--- src/rtl/pe_result_sink.sv ---
// pe_result_sink: buffers PE results in a small FIFO and writes them to result memory
// at consecutive addresses, tracking per-job result count, completion and overflow.
module pe_result_sink #(
  parameter int DATA_W     = 32,
  parameter int ADDR_W     = 8,
  parameter int FIFO_DEPTH = 4
) (
  input  logic              clk,
  input  logic              rst_n,
  input  logic              start,
  input  logic [ADDR_W-1:0] base_addr,
  input  logic [ADDR_W:0]   expected,
  input  logic              pe_vld_o,
  input  logic [DATA_W-1:0] pe_result,
  output logic              wr_en,
  output logic [ADDR_W-1:0] wr_addr,
  output logic [DATA_W-1:0] wr_data,
  input  logic              wr_ready,
  output logic              busy,
  output logic              done,
  output logic              overflow,
  output logic [ADDR_W:0]   res_cnt
);
  localparam int PW = $clog2(FIFO_DEPTH);
  typedef enum logic [1:0] {IDLE, RUN, DRAIN, DONE} state_t;
  state_t state_q, state_d;
  logic [ADDR_W-1:0] addr_q, addr_d;
  logic [ADDR_W:0] exp_q, exp_d, cnt_q, cnt_d;
  logic ovf_q, ovf_d;
  logic [PW-1:0] rd_q, rd_d, wp_q, wp_d;
  logic [PW:0] occ_q, occ_d;
  logic [DATA_W-1:0] mem_q [FIFO_DEPTH];
  logic go, pop, push, vld_run, stray;
  always_comb begin
    go      = start && (state_q == IDLE || state_q == DONE);
    pop     = wr_en && wr_ready;
    // once the job has its full count, further pulses are unexpected rather than stored
    vld_run = pe_vld_o && state_q == RUN && cnt_q != exp_q;
    push    = vld_run && (!occ_q[PW] || pop);
    stray   = pe_vld_o && state_q != IDLE && !vld_run;
    state_d = go ? RUN :
              (state_q == RUN && cnt_q == exp_q) ? DRAIN :
              (state_q == DRAIN && !wr_en) ? DONE : state_q;
    addr_d  = go ? base_addr : addr_q + ADDR_W'(pop);
    exp_d   = go ? expected : exp_q;
    cnt_d   = go ? '0 : cnt_q + (ADDR_W+1)'(vld_run);
    ovf_d   = go ? 1'b0 : ovf_q | stray | (vld_run && !push);
    rd_d    = rd_q + PW'(pop);
    wp_d    = wp_q + PW'(push);
    occ_d   = occ_q + (PW+1)'(push) - (PW+1)'(pop);
  end
  always_ff @(posedge clk or negedge rst_n)
    if (!rst_n) begin
      state_q <= IDLE;
      addr_q  <= '0;
      exp_q   <= '0;
      cnt_q   <= '0;
      ovf_q   <= 1'b0;
      rd_q    <= '0;
      wp_q    <= '0;
      occ_q   <= '0;
    end else begin
      state_q <= state_d;
      addr_q  <= addr_d;
      exp_q   <= exp_d;
      cnt_q   <= cnt_d;
      ovf_q   <= ovf_d;
      rd_q    <= rd_d;
      wp_q    <= wp_d;
      occ_q   <= occ_d;
    end
  always_ff @(posedge clk)
    if (push) mem_q[wp_q] <= pe_result;
  assign wr_en    = occ_q != '0;
  assign wr_addr  = addr_q;
  assign wr_data  = wr_en ? mem_q[rd_q] : '0;
  assign busy     = state_q == RUN || state_q == DRAIN;
  assign done     = state_q == DONE;
  assign overflow = ovf_q;
  assign res_cnt  = cnt_q;
endmodule

--- config.mk ---
export PLATFORM = asap7
export DESIGN_NAME = pe_result_sink
export DESIGN_NICKNAME = d
export VERILOG_FILES = /design/src/rtl/pe_result_sink.sv
export SDC_FILE = /design/constraint.sdc
export NUM_CORES = 1
export LEC_CHECK = 0
export BUFFER_PORTS_ARGS = -buffer_cell BUFx2_ASAP7_75t_R
export CAP_MARGIN = 20
export CORE_ASPECT_RATIO = 0.8
export CORE_MARGIN = 2
export CORE_UTILIZATION = 35
export CORNER = TC
export DETAILED_ROUTE_END_ITERATION = 12
export SETUP_SLACK_MARGIN = 15.0
export SLEW_MARGIN = 15
export SYNTH_ARGS = -nofsm -noshare
export SYNTH_HDL_FRONTEND = slang
export SYNTH_SLANG_ARGS = --single-unit
--- constraint.sdc ---
# times in ps, capacitances in fF
create_clock -name clk -period 422 [get_ports clk]
set_input_delay 42.2 -clock clk [delete_from_list [all_inputs] [get_ports clk]]
set_output_delay 42.2 -clock clk [all_outputs]
set_load 5 [all_outputs]
==> results of run 1 <==
==> kinds of logic (layout without fill, tap and decap cells) <==
family,Yosys count,after routing,share of synthesized area
adder cells (fa/ha/maj),2,2,0.00285
AO/OA/AOI/OAI,281,281,0.244
AND/OR/NAND/NOR,244,244,0.183
flip-flops,164,164,0.433
XOR/XNOR,15,15,0.0206
other,1,36,0.000372
buffers and inverters,235,387,0.116
==> cell type report <==
| class | instances | area, um2 | share of cell area |
|---|---|---|---|
| multi-input cells | 542 | 53.0 | 0.387 |
| well taps | 120 | 3.50 | 0.0256 |
| clock buffers | 28 | 5.53 | 0.0404 |
| repair buffers | 193 | 14.8 | 0.108 |
| tie cells | 36 | 1.57 | 0.0115 |
| flip-flops and latches | 164 | 51.0 | 0.373 |
| inverters | 162 | 7.13 | 0.0521 |
| clock inverters | 4 | 0.321 | 0.00235 |
==> path summary, 6_finish.rpt <==
| kind | startpoint | to | slack [ps] | cells past startpoint |
|---|---|---|---|---|
| worst max-delay path | res_cnt[0]$_DFF_PN0_ | mem_q[3][30]$_DFFE_PP_ | 39 | 7 |
| worst min-delay path | pe_result[6] | mem_q[0][6]$_DFFE_PP_ | 5 | 3 |
| worst max register to register | res_cnt[0]$_DFF_PN0_ | mem_q[3][30]$_DFFE_PP_ | 39 | 7 |
| worst min register to register | mem_q[2][0]$_DFFE_PP_ | mem_q[2][0]$_DFFE_PP_ | 65 | 2 |
| max in group asynchronous | rst_n | wr_addr[6]$_DFF_PN0_ | 328 | 4 |
| min in group asynchronous | rst_n | wr_addr[3]$_DFF_PN0_ | 9 | 3 |
==> registers in the layout (all words and copies together), names as in the netlist <==
signal    count
exp_q         9
occ_q         3
res_cnt       9
state_q       2
mem_q       128
wp_q          2
wr_addr       8
rd_q          2
overflow      1
==> cells in the final DEF (no fill, tap or decap), drive strengths merged <==
master / instances
AND2: 4
AND3: 142
AO21: 148
AO22: 2
AO221: 2
AO31: 1
AO32: 2
AOI21: 2
AOI211: 1
BUF: 221
DFFASRHQN: 36
DFFHQN: 128
FA: 1
INV: 166
MAJ: 1
NAND2: 72
NOR2: 10
OA21: 45
OA211: 70
OAI21: 8
OR2: 3
OR3: 9
OR4: 2
OR5: 2
TIEHI: 36
XNOR2: 9
XOR2: 6
==> per-stage QoR <==
step | setup slack (ps) | cells | utilization
6_report | 39.1 | 1249 | 0.414
5_1_grt | 21.7 | 1249 | 0.414
3_3_place_gp | 53.7 | 1151 | 0.381
3_5_place_dp | 47.2 | 1151 | 0.381
2_1_floorplan | 74.4 | 977 | -
4_1_cts | 38.5 | 1245 | 0.413
==> power by group <==
part	switching [mW]	internal, mW	leakage, nW	total (mW)
Sequential	0.119	0.828	35.4	0.947
Combinational	0.812	0.680	68.6	1.49
Clock	0.177	0.272	8.53	0.450
==> worst min-delay path: stages <==
cell    delay (ps)
BUFx2           15
BUFx2           21
OA21x2          24
==> layer usage <==
layer	global-route usage	up-vias	routed length, um
M1	-	3435	-
M4	0.0234	85	237
M2	0.160	4756	1170
M6	0	0	0
M7	0	-	0
M5	0.0166	2	100
M3	0.124	460	1250
==> what timing repair did <==
item | CTS | global route
hold endpoints to repair | 181 | 4
setup buffers | 0 | 0
resized for setup | 1 | 0
pin swaps | 0 | 4
hold buffers | 62 | 4
setup endpoints to repair | 21 | 4
==> results by stage, run 1 <==
Run status:
- The run finished with clean final reports.

Synth:
- The share of the synthesized area in the top cell type is 0.317.
- After technology mapping, the gate count stands at approximately 940.
- By instance count, the leading cell after synthesis is INVx1.
- By area the synthesized netlist is led by DFFHQNx1 32%, DFFASRHQNx1 12%, AND3x1 11%.
- For this run, the leading register cell type out of synthesis is DFFHQNx1.
- Averaged over all synthesized cells, the footprint is between 0.1 and 0.15 um2.
- The synthesized netlist occupies a cell area of between 100 and 150 um2.
- The share of async-settable or async-resettable flops after synthesis is 0.220.
- The largest area contributor in the synthesized netlist is DFFHQNx1.
- The share of the Yosys chip area taken by registers is 0.433.
- Synthesis inferred approximately 160 register bits.
- Sorting the synthesized cells by how often they occur yields 161 x INVx1, 142 x AND3x1, 128 x DFFHQNx1.
- Synthesis instantiated 35 different standard cells from the library.
- For this run, the number of Yosys warnings is 1.

Run:
- The number of max-cap violations is 0.

Route:
- The sum of routed wire length over all layers is around 2.8 mm.
- Dividing the detail-routed wire length by the instance count gives 2.20 um.
- The detail route stage leaves a number of antenna-violating nets equal to 0.
- The via density per instance is between 6 and 7.
- The first TritonRoute pass finished after 6 iterations.
- The first-iteration detailed-routing DRC count is ~170.
- Summing over every cut layer, the via total after detailed routing is 8,738.
- The detailed-route DRC error count is 0.

STA:
- Of the available clock period, the critical path in the final layout requires 0.907.
- For this run, the top clock speed supported by timing is about 2600 MHz.
- The minimum period implied by the final worst setup slack is between 300 and 400 ps.
- The worst hold margin is between 4 and 5 ps.
- The max-slew violation count came to 0.
- The post-route clock skew is 6.83 ps.
- The final count of hold timing violations came to 0.
- Setup violations remaining at the end of the flow were counted as 0.
- Setup repair after global routing left no endpoint under its margin.
- The worst slew slack as a fraction of its limit is 0.414.
- The post-route setup TNS is 0 ps.
- The transition time of the tightest slew-check pin is ~190 ps.

Place:
- During placement, the flow inserted port buffers numbering about 110.
- The placed instances occupy a cell area of between 100 and 150 um2.
- The half-perimeter wire length of the detailed placement result is ~1.7 mm.
- Routability-driven placement finished with a final weighted congestion of between 0.5 and 0.6.

Floorplan:
- The floorplan step defined a die boundary enclosing between 400 and 500 um2.
- The floorplan step defined a core boundary enclosing approximately 330 um2.
- The floorplan step set the die width to 24.5 um.
- For this design the top-level I/O count stands at around 110.
- The overall die height is 20.4 um.
- The number of standard-cell rows in the floorplan is 60.
- The initial core utilization is 0.356.

Layout:
- 0 antenna diodes ended up in the layout.
- Relative to the synthesized area, the layout overhead comes to 16.3%.
- The number of fillers in the final layout is 1,713.
- The final non-filler cell area is around 140 um2.
- The number of nets in the final layout is about 1,200.
- Of the cells placed in the final design, the portion with a size suffix greater than 1 is 0.361.

Worst hold path:
- The worst hold-check path type is primary input to flop.

Critical path:
- The type of the setup path with the least slack is flop to flop.
- Among cell families on the critical path, the largest total delay comes from simple AND/OR/NAND/NOR gates.
- At the worst endpoint, the required time is between 500 and 600 ps.
- STA classifies the critical path startpoint as a flop.
- STA puts the critical path data arrival time at 461 ps.
- Walking the worst path, the cells encountered are XOR2x1 -> OR3x1 -> OR4x2 -> OA211x2 -> BUFx3 -> AND3x1 -> AO21x2.
- The maximum fanout encountered on the critical timing path is 33.
- The delay of the slowest cell on the worst path is around 84 ps.
- The number of buffers and inverters on the critical path is 1.
- The endpoint type of the worst setup path is a flop.
- The worst-path cell with the longest stage delay is DFFASRHQNx1.

Clocking:
- The CTS tree is built.
- The H-tree generated during clock tree synthesis spans 4 levels.
- The maximum number of buffers from clock root to sink is 2.
- The cell chosen for the clock root is BUFx4.
- Clock-pin slew was measured on the worst setup and hold paths at 18 ps.
- For the worst-skew pair, the clock arrives at the later sink with an insertion delay of around 86 ps.
- The clock net sink count is 164.
- Buffers inserted during clock tree synthesis total 17.

Power:
- Dividing total power by cell area gives a power density of ~21,000 nW/um2.
- Overall power consumption after layout is estimated at roughly 2.9 mW.
- The analysis attributes to cell leakage a power of around 110 nW.
- The worst ir drop on vdd is between 5000 and 6000 uV.

GRT:
- The wire length of the first global-routing pass is approximately 4.2 mm.
- The combined global-route utilization of all metal layers is 0.0660.
- The total overflow left after global routing is 0.
- The via count of the first global-routing pass came to 7,847.
- Entering global routing, the biggest net connects between 70 and 80 pins.
(Power assumes the default switching activity.)
==> run 2: changes to the inputs <==
clock period = 353 ps   (was 422 ps; I/O delays follow)
==> results by stage, run 2 (same netlist as run 1, synthesis figures left out) <==
STA:
- The transition time of the tightest slew-check pin is approximately 160 ps.
- The worst slew slack as a fraction of its limit is 0.487.
- The max-slew violation count is 0.
- The final count of hold timing violations came to 0.
- Setup repair after global routing could not meet its margin everywhere.
- The worst path in the final design needs a cycle of ~360 ps, including I/O delays and setup.
- The post-route clock skew is 6.13 ps.
- Setup violations remaining at the end of the flow were counted as 16.
- The post-route worst setup slack is -6.97 ps.
- The post-route fraction of the period consumed by the critical path is 1.02.
- The maximum clock rate is 2780 MHz.

Floorplan:
- The die extent in x is 24.5 um.
- The die covers ~500 um2.
- The overall die height is just over 20 um.
- The initial core utilization is 0.356.
- The number of top-level pins is around 110.
- The number of standard-cell rows in the floorplan is 60.
- The area of the core is approximately 330 um2.

Critical path:
- Along the worst path, the maximum fanout reaches 19.
- The type of the setup path with the least slack is flop to flop.
- The signal on the critical path passes through XOR2x1 -> OR3x1 -> OR4x2 -> OA211x2 -> BUFx6f -> NAND2x2 -> BUFx12f -> AO21x1.
- The critical path startpoint category is a flop.
- Together, buffers and inverters on the worst path number 2.
- The family with the most delay on the worst path is simple AND/OR/NAND/NOR gates.
- The worst-path cell with the longest stage delay is DFFASRHQNx1.
- At the worst endpoint, the required time is around 420 ps.
- The worst setup path is captured at a flop.
- The delay of the slowest cell on the worst path is between 60 and 70 ps.
- Data on the critical path arrives at its endpoint at around 430 ps.

Route:
- In this run the remaining antenna-violating nets after routing total 0.
- The number of vias after detailed routing is between 9,000 and 10,000.
- The pre-antenna-repair detailed-routing pass consisted of 4 iterations.
- After detailed routing, the average wire length per cell comes to around 2.3 um.
- The sum of routed wire length over all layers is 3.06 mm.
- The via density per instance is roughly 7.0.
- The first-iteration detailed-routing DRC count is roughly 240.
- For this run, design rule violations remaining after detail routing come to 0.

Clocking:
- The maximum number of buffers from clock root to sink is 2.
- The number of clock buffers inserted by TritonCTS is 17.
- The H-tree was split into 4 levels.
- After clock tree synthesis, the clock-pin slew on the worst setup and hold paths is between 15 and 20 ps.
- The clock net sink count is 164.
- The CTS tree is built.
- The clock insertion delay at the later pin of the skew report is around 90 ps.
- The tree is rooted in a BUFx4.

Power:
- The total power of the final layout is 3.99 mW.
- Of the total power, the share spent switching nets is 0.363.
- Of the total power, registers draw 0.282.
- The areal power density over the cells is between 20,000 and 30,000 nW/um2.
- The analysis attributes to cell leakage a power of ~140 nW.
- Across the VDD grid, the largest voltage drop is approximately 7700 uV.
- The portion of total power attributed to combinational logic is 0.564.
- The internal power contribution is around 2.5 mW.
- Of the total power, the clock network draws 0.154.
- For this design the total switching power over the nets is around 1.4 mW.

Place:
- The final weighted congestion in routability-driven placement is between 0.5 and 0.6.
- The number of port buffers is around 110.
- The half-perimeter wire length of the detailed placement result is around 1.7 mm.

Layout:
- Once layout is complete, the utilization of the core stands at 0.464.
- From synthesis to final layout, the design area changed by 30.5%.
- More flip-flops sit in one register than any other, and that register is mem_q.
- The register with the most flip-flops in the layout has 128 of them.
- At the end of the flow, the number of nets in the layout was about 1,300.
- The top cell types in the final layout, fill and taps aside, are 187 x BUFx2, 159 x INVx1, 141 x AND3x1.
- The number of diodes added for antenna fixing is 0.
- The most common cell after layout, fill and taps aside is BUFx2.
- The fraction of layout cells with a size suffix above 1 is 0.419.

GRT:
- The combined global-route utilization of all metal layers is 0.0677.
- M2 is the most crowded layer.
- For this run, global-route usage on M2 was measured as 0.160.
- The wire length of the first global-routing pass is 4.29 mm.
- The via count of the first global-routing pass is slightly above 8,000.
- The aggregate global routing overflow is 0.
- The global-route track usage on M4 is 0.0210.
- The global-route track usage on M3 is 0.130.
- Entering global routing, the biggest net connects between 60 and 70 pins.

Run status:
- The final reports fail on setup timing.
- The run finished, with violations left.

Run:
- The tool flagged a number of max-cap violations equal to 0.

Worst hold path:
- The worst hold path belongs to the class primary input to flop.
## run 2: area by class of cell
class	instances	area (um2)
fill	1654	177
multi-input combinational	542	53.3
sequential	164	51.0
timing repair buffer	293	30.3
inverter	162	7.13
clock buffer	29	6.46
tap	120	3.50
tie	36	1.57
clock inverter	3	0.350
## run 2: metrics by stage
stage | hold slack [ps] | setup WS, ps | area, um2 | TNS [ps] | cells
final | 4.88 | -6.97 | 154 | -62.9 | 1349
after global routing | 0.179 | -10.1 | 154 | -287 | 1349
after CTS | 0.0138 | 3.20 | 143 | 0 | 1300
after global placement | 60.1 | 11.6 | 127 | 0 | 1162
after floorplan | 14.1 | 5.45 | 119 | 0 | 977
after detailed placement | 60.2 | 9.13 | 127 | 0 | 1162
## run 2: worst paths after layout
check	depth (start not counted)	slack, ps	startpoint	end
max	8	-7	exp_q[0]$_DFFE_PN0P_	mem_q[2][27]$_DFFE_PP_
min	4	5	pe_result[6]	mem_q[2][6]$_DFFE_PP_
max reg2reg	8	-7	exp_q[0]$_DFFE_PN0P_	mem_q[2][27]$_DFFE_PP_
min reg2reg	2	64	mem_q[2][14]$_DFFE_PP_	mem_q[2][14]$_DFFE_PP_
max in group asynchronous	3	302	rst_n	res_cnt[0]$_DFF_PN0_
min in group asynchronous	3	6	rst_n	wr_addr[7]$_DFF_PN0_
## run 2: tightest hold or removal path, cell delays in order
cell,delay [ps]
BUFx2,15
BUFx2,21
AND3x1,17
AO21x1,17
## run 2: power by group through the flow
stage	registers, mW	logic, mW	clock network (mW)
after global routing	1.14	2.34	0.637
after floorplan	1.14	1.52	0
final	1.13	2.25	0.614
after global placement	1.15	1.79	0
after detailed placement	1.15	1.79	0
after CTS	1.13	1.91	0.618
## run 2: layer usage
metal,share of wire,routed length [um]
M2,0.41,1260
M3,0.47,1440
M4,0.079,242
M5,0.037,114
M6,0,0
M7,0,0
## run 2: timing repair
item	in CTS	in global routing
endpoints found under the setup margin	90	152
setup buffers	8	12
endpoints found under the hold margin	183	21
cloned	1	23
hold buffers	97	14
resized for setup	34	174
pin swaps	0	71
==> run 3: changes to the inputs <==
CORE_UTILIZATION = 59   (was 35)
PLACE_DENSITY = 0.89   (was unset)
==> results by stage, run 3 (same netlist as run 1, synthesis figures left out) <==
Place:
- The final weighted congestion in routability-driven placement is roughly 0.56.
- OpenSTA, run right after detailed placement, puts the worst setup slack at between 8 and 9 ps.
- The post-place instance area is around 130 um2.
- The number of port buffers is about 110.
- The wire-length estimate of the detail-placed layout is ~1.6 mm.

STA:
- The final count of hold timing violations is 0.
- The worst slew slack as a fraction of its limit is 0.473.
- The post-route worst setup slack is -8.81 ps.
- Final hold analysis gives a worst-case slack of 0.830 ps.
- The post-route fraction of the period consumed by the critical path is 1.02.
- Timing would allow up to 2760 MHz.
- The transition time of the tightest slew-check pin is around 170 ps.
- Setup repair after global routing could not meet its margin everywhere.
- The max-slew violation count is 0.
- The setup violation total in the final timing report is 26.
- The post-route setup TNS is -63.0 ps.
- The post-route clock skew is 8.99 ps.
- The minimum period implied by the final worst setup slack is 362 ps.

Clocking:
- The count of H-tree levels built during CTS is 4.
- The clock edge transition at the registers on the reported setup and hold paths is around 17 ps.
- Clock tree synthesis inserted a total of 17 buffers.
- The root buffer cell chosen for the clock tree is BUFx4.
- The clock reaches the later pin of the worst-skew pair after ~89 ps.
- The clock net sink count is ~160.
- The maximum number of buffers from clock root to sink is 2.
- TritonCTS built the clock tree.

Route:
- For this block, the initial DRC count from the detailed router was ~280.
- The count of nets left with antenna violations once routing finished came out at 0.
- Summed over all layers, the routed wires come to 3.43 mm.
- The detailed-route DRC error count is 0.
- The first detailed-routing pass ran for 4 iterations.
- After detailed routing, the average wire length per cell comes to approximately 2.6 um.
- The via density per instance is 7.93.
- Across all layers, the routed design uses between 10,000 and 15,000 vias.

Layout:
- The library cell used most frequently in the layout, excluding fill and tap cells, is INVx1.
- Counting the fill cells in the layout gives a little under 700.
- The final non-filler cell area is between 150 and 200 um2.
- Once layout is complete, the utilization of the core stands at 0.774.
- The register bank with the most flops is mem_q.
- The number of diodes added for antenna fixing is 0.
- The library cells used most frequently in the layout, excluding fill and tap cells, are 160 x INVx1, 156 x BUFx2, 141 x AND3x1.
- The register with the most flip-flops in the layout has between 100 and 150 of them.
- The layout overhead on the synthesized area is 28.3%.
- At the end of the flow, the number of nets in the layout was between 1,000 and 1,500.
- Of the cells placed in the final design, the portion with a size suffix greater than 1 is 0.410.

Run status:
- The checks that failed: setup timing.
- The flow ran to the end, but the final reports show violations.

GRT:
- The first global-routing pass estimated approximately 4.3 mm of wire.
- The aggregate global routing overflow is 0.
- The via count of the first global-routing pass is between 8,000 and 9,000.
- Entering global routing, the biggest net connects 68 pins.
- In the global route stage, overall resource usage came out at 0.101.

Critical path:
- The critical path in this run is classified as flop to flop.
- The worst reg-to-reg path cell count is 8.
- STA classifies the critical path startpoint as a flop.
- The maximum fanout encountered on the critical timing path is 4.
- Across all register-to-register paths, the minimum setup slack is -9 ps.
- The data arrival at the endpoint of the critical path is roughly 420 ps.
- The required time of the worst setup path is just over 400 ps.
- The endpoint type of the worst setup path is a flop.

Worst hold path:
- The worst hold path was traced through 4 stages.
- The worst hold-check path type is primary input to flop.

Run:
- The number of max-cap violations is 0.

Floorplan:
- The floorplan die area is approximately 330 um2.
- The floorplan step defined a core boundary enclosing approximately 200 um2.
- The die extent in x is 19.8 um.
- The floorplan has 46 rows.
- The number of top-level pins is 107.
- From bottom edge to top edge, the die measures 16.6 um.
- The initial utilization of the core area, before any placement, comes to 0.603.

Power:
- The areal power density over the cells is 26,600 nW/um2.
- The worst ir drop on vdd is ~11,000 uV.
- The leakage power total is between 100 and 150 nW.
## run 3: worst paths after layout
kind                                  startpoint                     end
setup / recovery            exp_q[8]$_DFFE_PN0P_      occ_q[1]$_DFF_PN0_
hold / removal                     pe_result[10]  mem_q[2][10]$_DFFE_PP_
setup reg to reg            exp_q[8]$_DFFE_PN0P_      occ_q[1]$_DFF_PN0_
hold reg to reg            mem_q[3][3]$_DFFE_PP_   mem_q[3][3]$_DFFE_PP_
max in group asynchronous                  rst_n    res_cnt[3]$_DFF_PN0_
min in group asynchronous                  rst_n    res_cnt[7]$_DFF_PN0_
## run 3: critical path, cell delays in order (launching register included)
cell	delay, ps
DFFASRHQNx1	65
XOR2x2	32
AO221x1	31
OR4x2	53
BUFx6f	22
OR2x2	22
AO32x1	36
NAND2x1	23
FAx1	49
## run 3: what timing repair did
item,CTS,global route
pin swaps,14,137
hold buffers,79,1
cloned,9,21
setup buffers,12,20
gates resized for setup,74,112
endpoints found under the hold margin,183,1
endpoints found under the setup margin,105,132
## run 3: per-stage QoR
stage                     std cells  total power [mW]
after floorplan                 977              2.66
after global placement         1125              2.90
after detailed placement       1125              2.92
after CTS                      1257              3.67
after global routing           1298              4.10
final                          1298              4.02
## run 3: layer usage
layer  part of all wire  GRT usage  routed length (um)
M2                 0.28      0.229                 968
M3                 0.49      0.200                1670
M4                 0.19     0.0358                 645
M5                0.043     0.0283                 148
M6                    0          0                   0
M7                    0          0                   0
## run 3: final cells by class
| class | count | area, um2 | area share |
|---|---|---|---|
| tie | 36 | 1.57 | 0.0104 |
| timing repair inverter | 1 | 0.0437 | 0.000290 |
| clock inverter | 9 | 0.744 | 0.00493 |
| timing repair buffer | 269 | 29.4 | 0.194 |
| multi-input combinational | 542 | 53.5 | 0.354 |
| inverter | 162 | 7.14 | 0.0473 |
| clock buffer | 23 | 4.94 | 0.0327 |
| sequential | 164 | 51.0 | 0.338 |
| tap | 92 | 2.68 | 0.0178 |
## run 3: power breakdown
part           total, mW  internal (mW)  switching, mW
combinational       2.34           1.20           1.14
clock              0.529          0.305          0.224
sequential          1.15          0.990          0.158
total               4.02           2.49           1.53
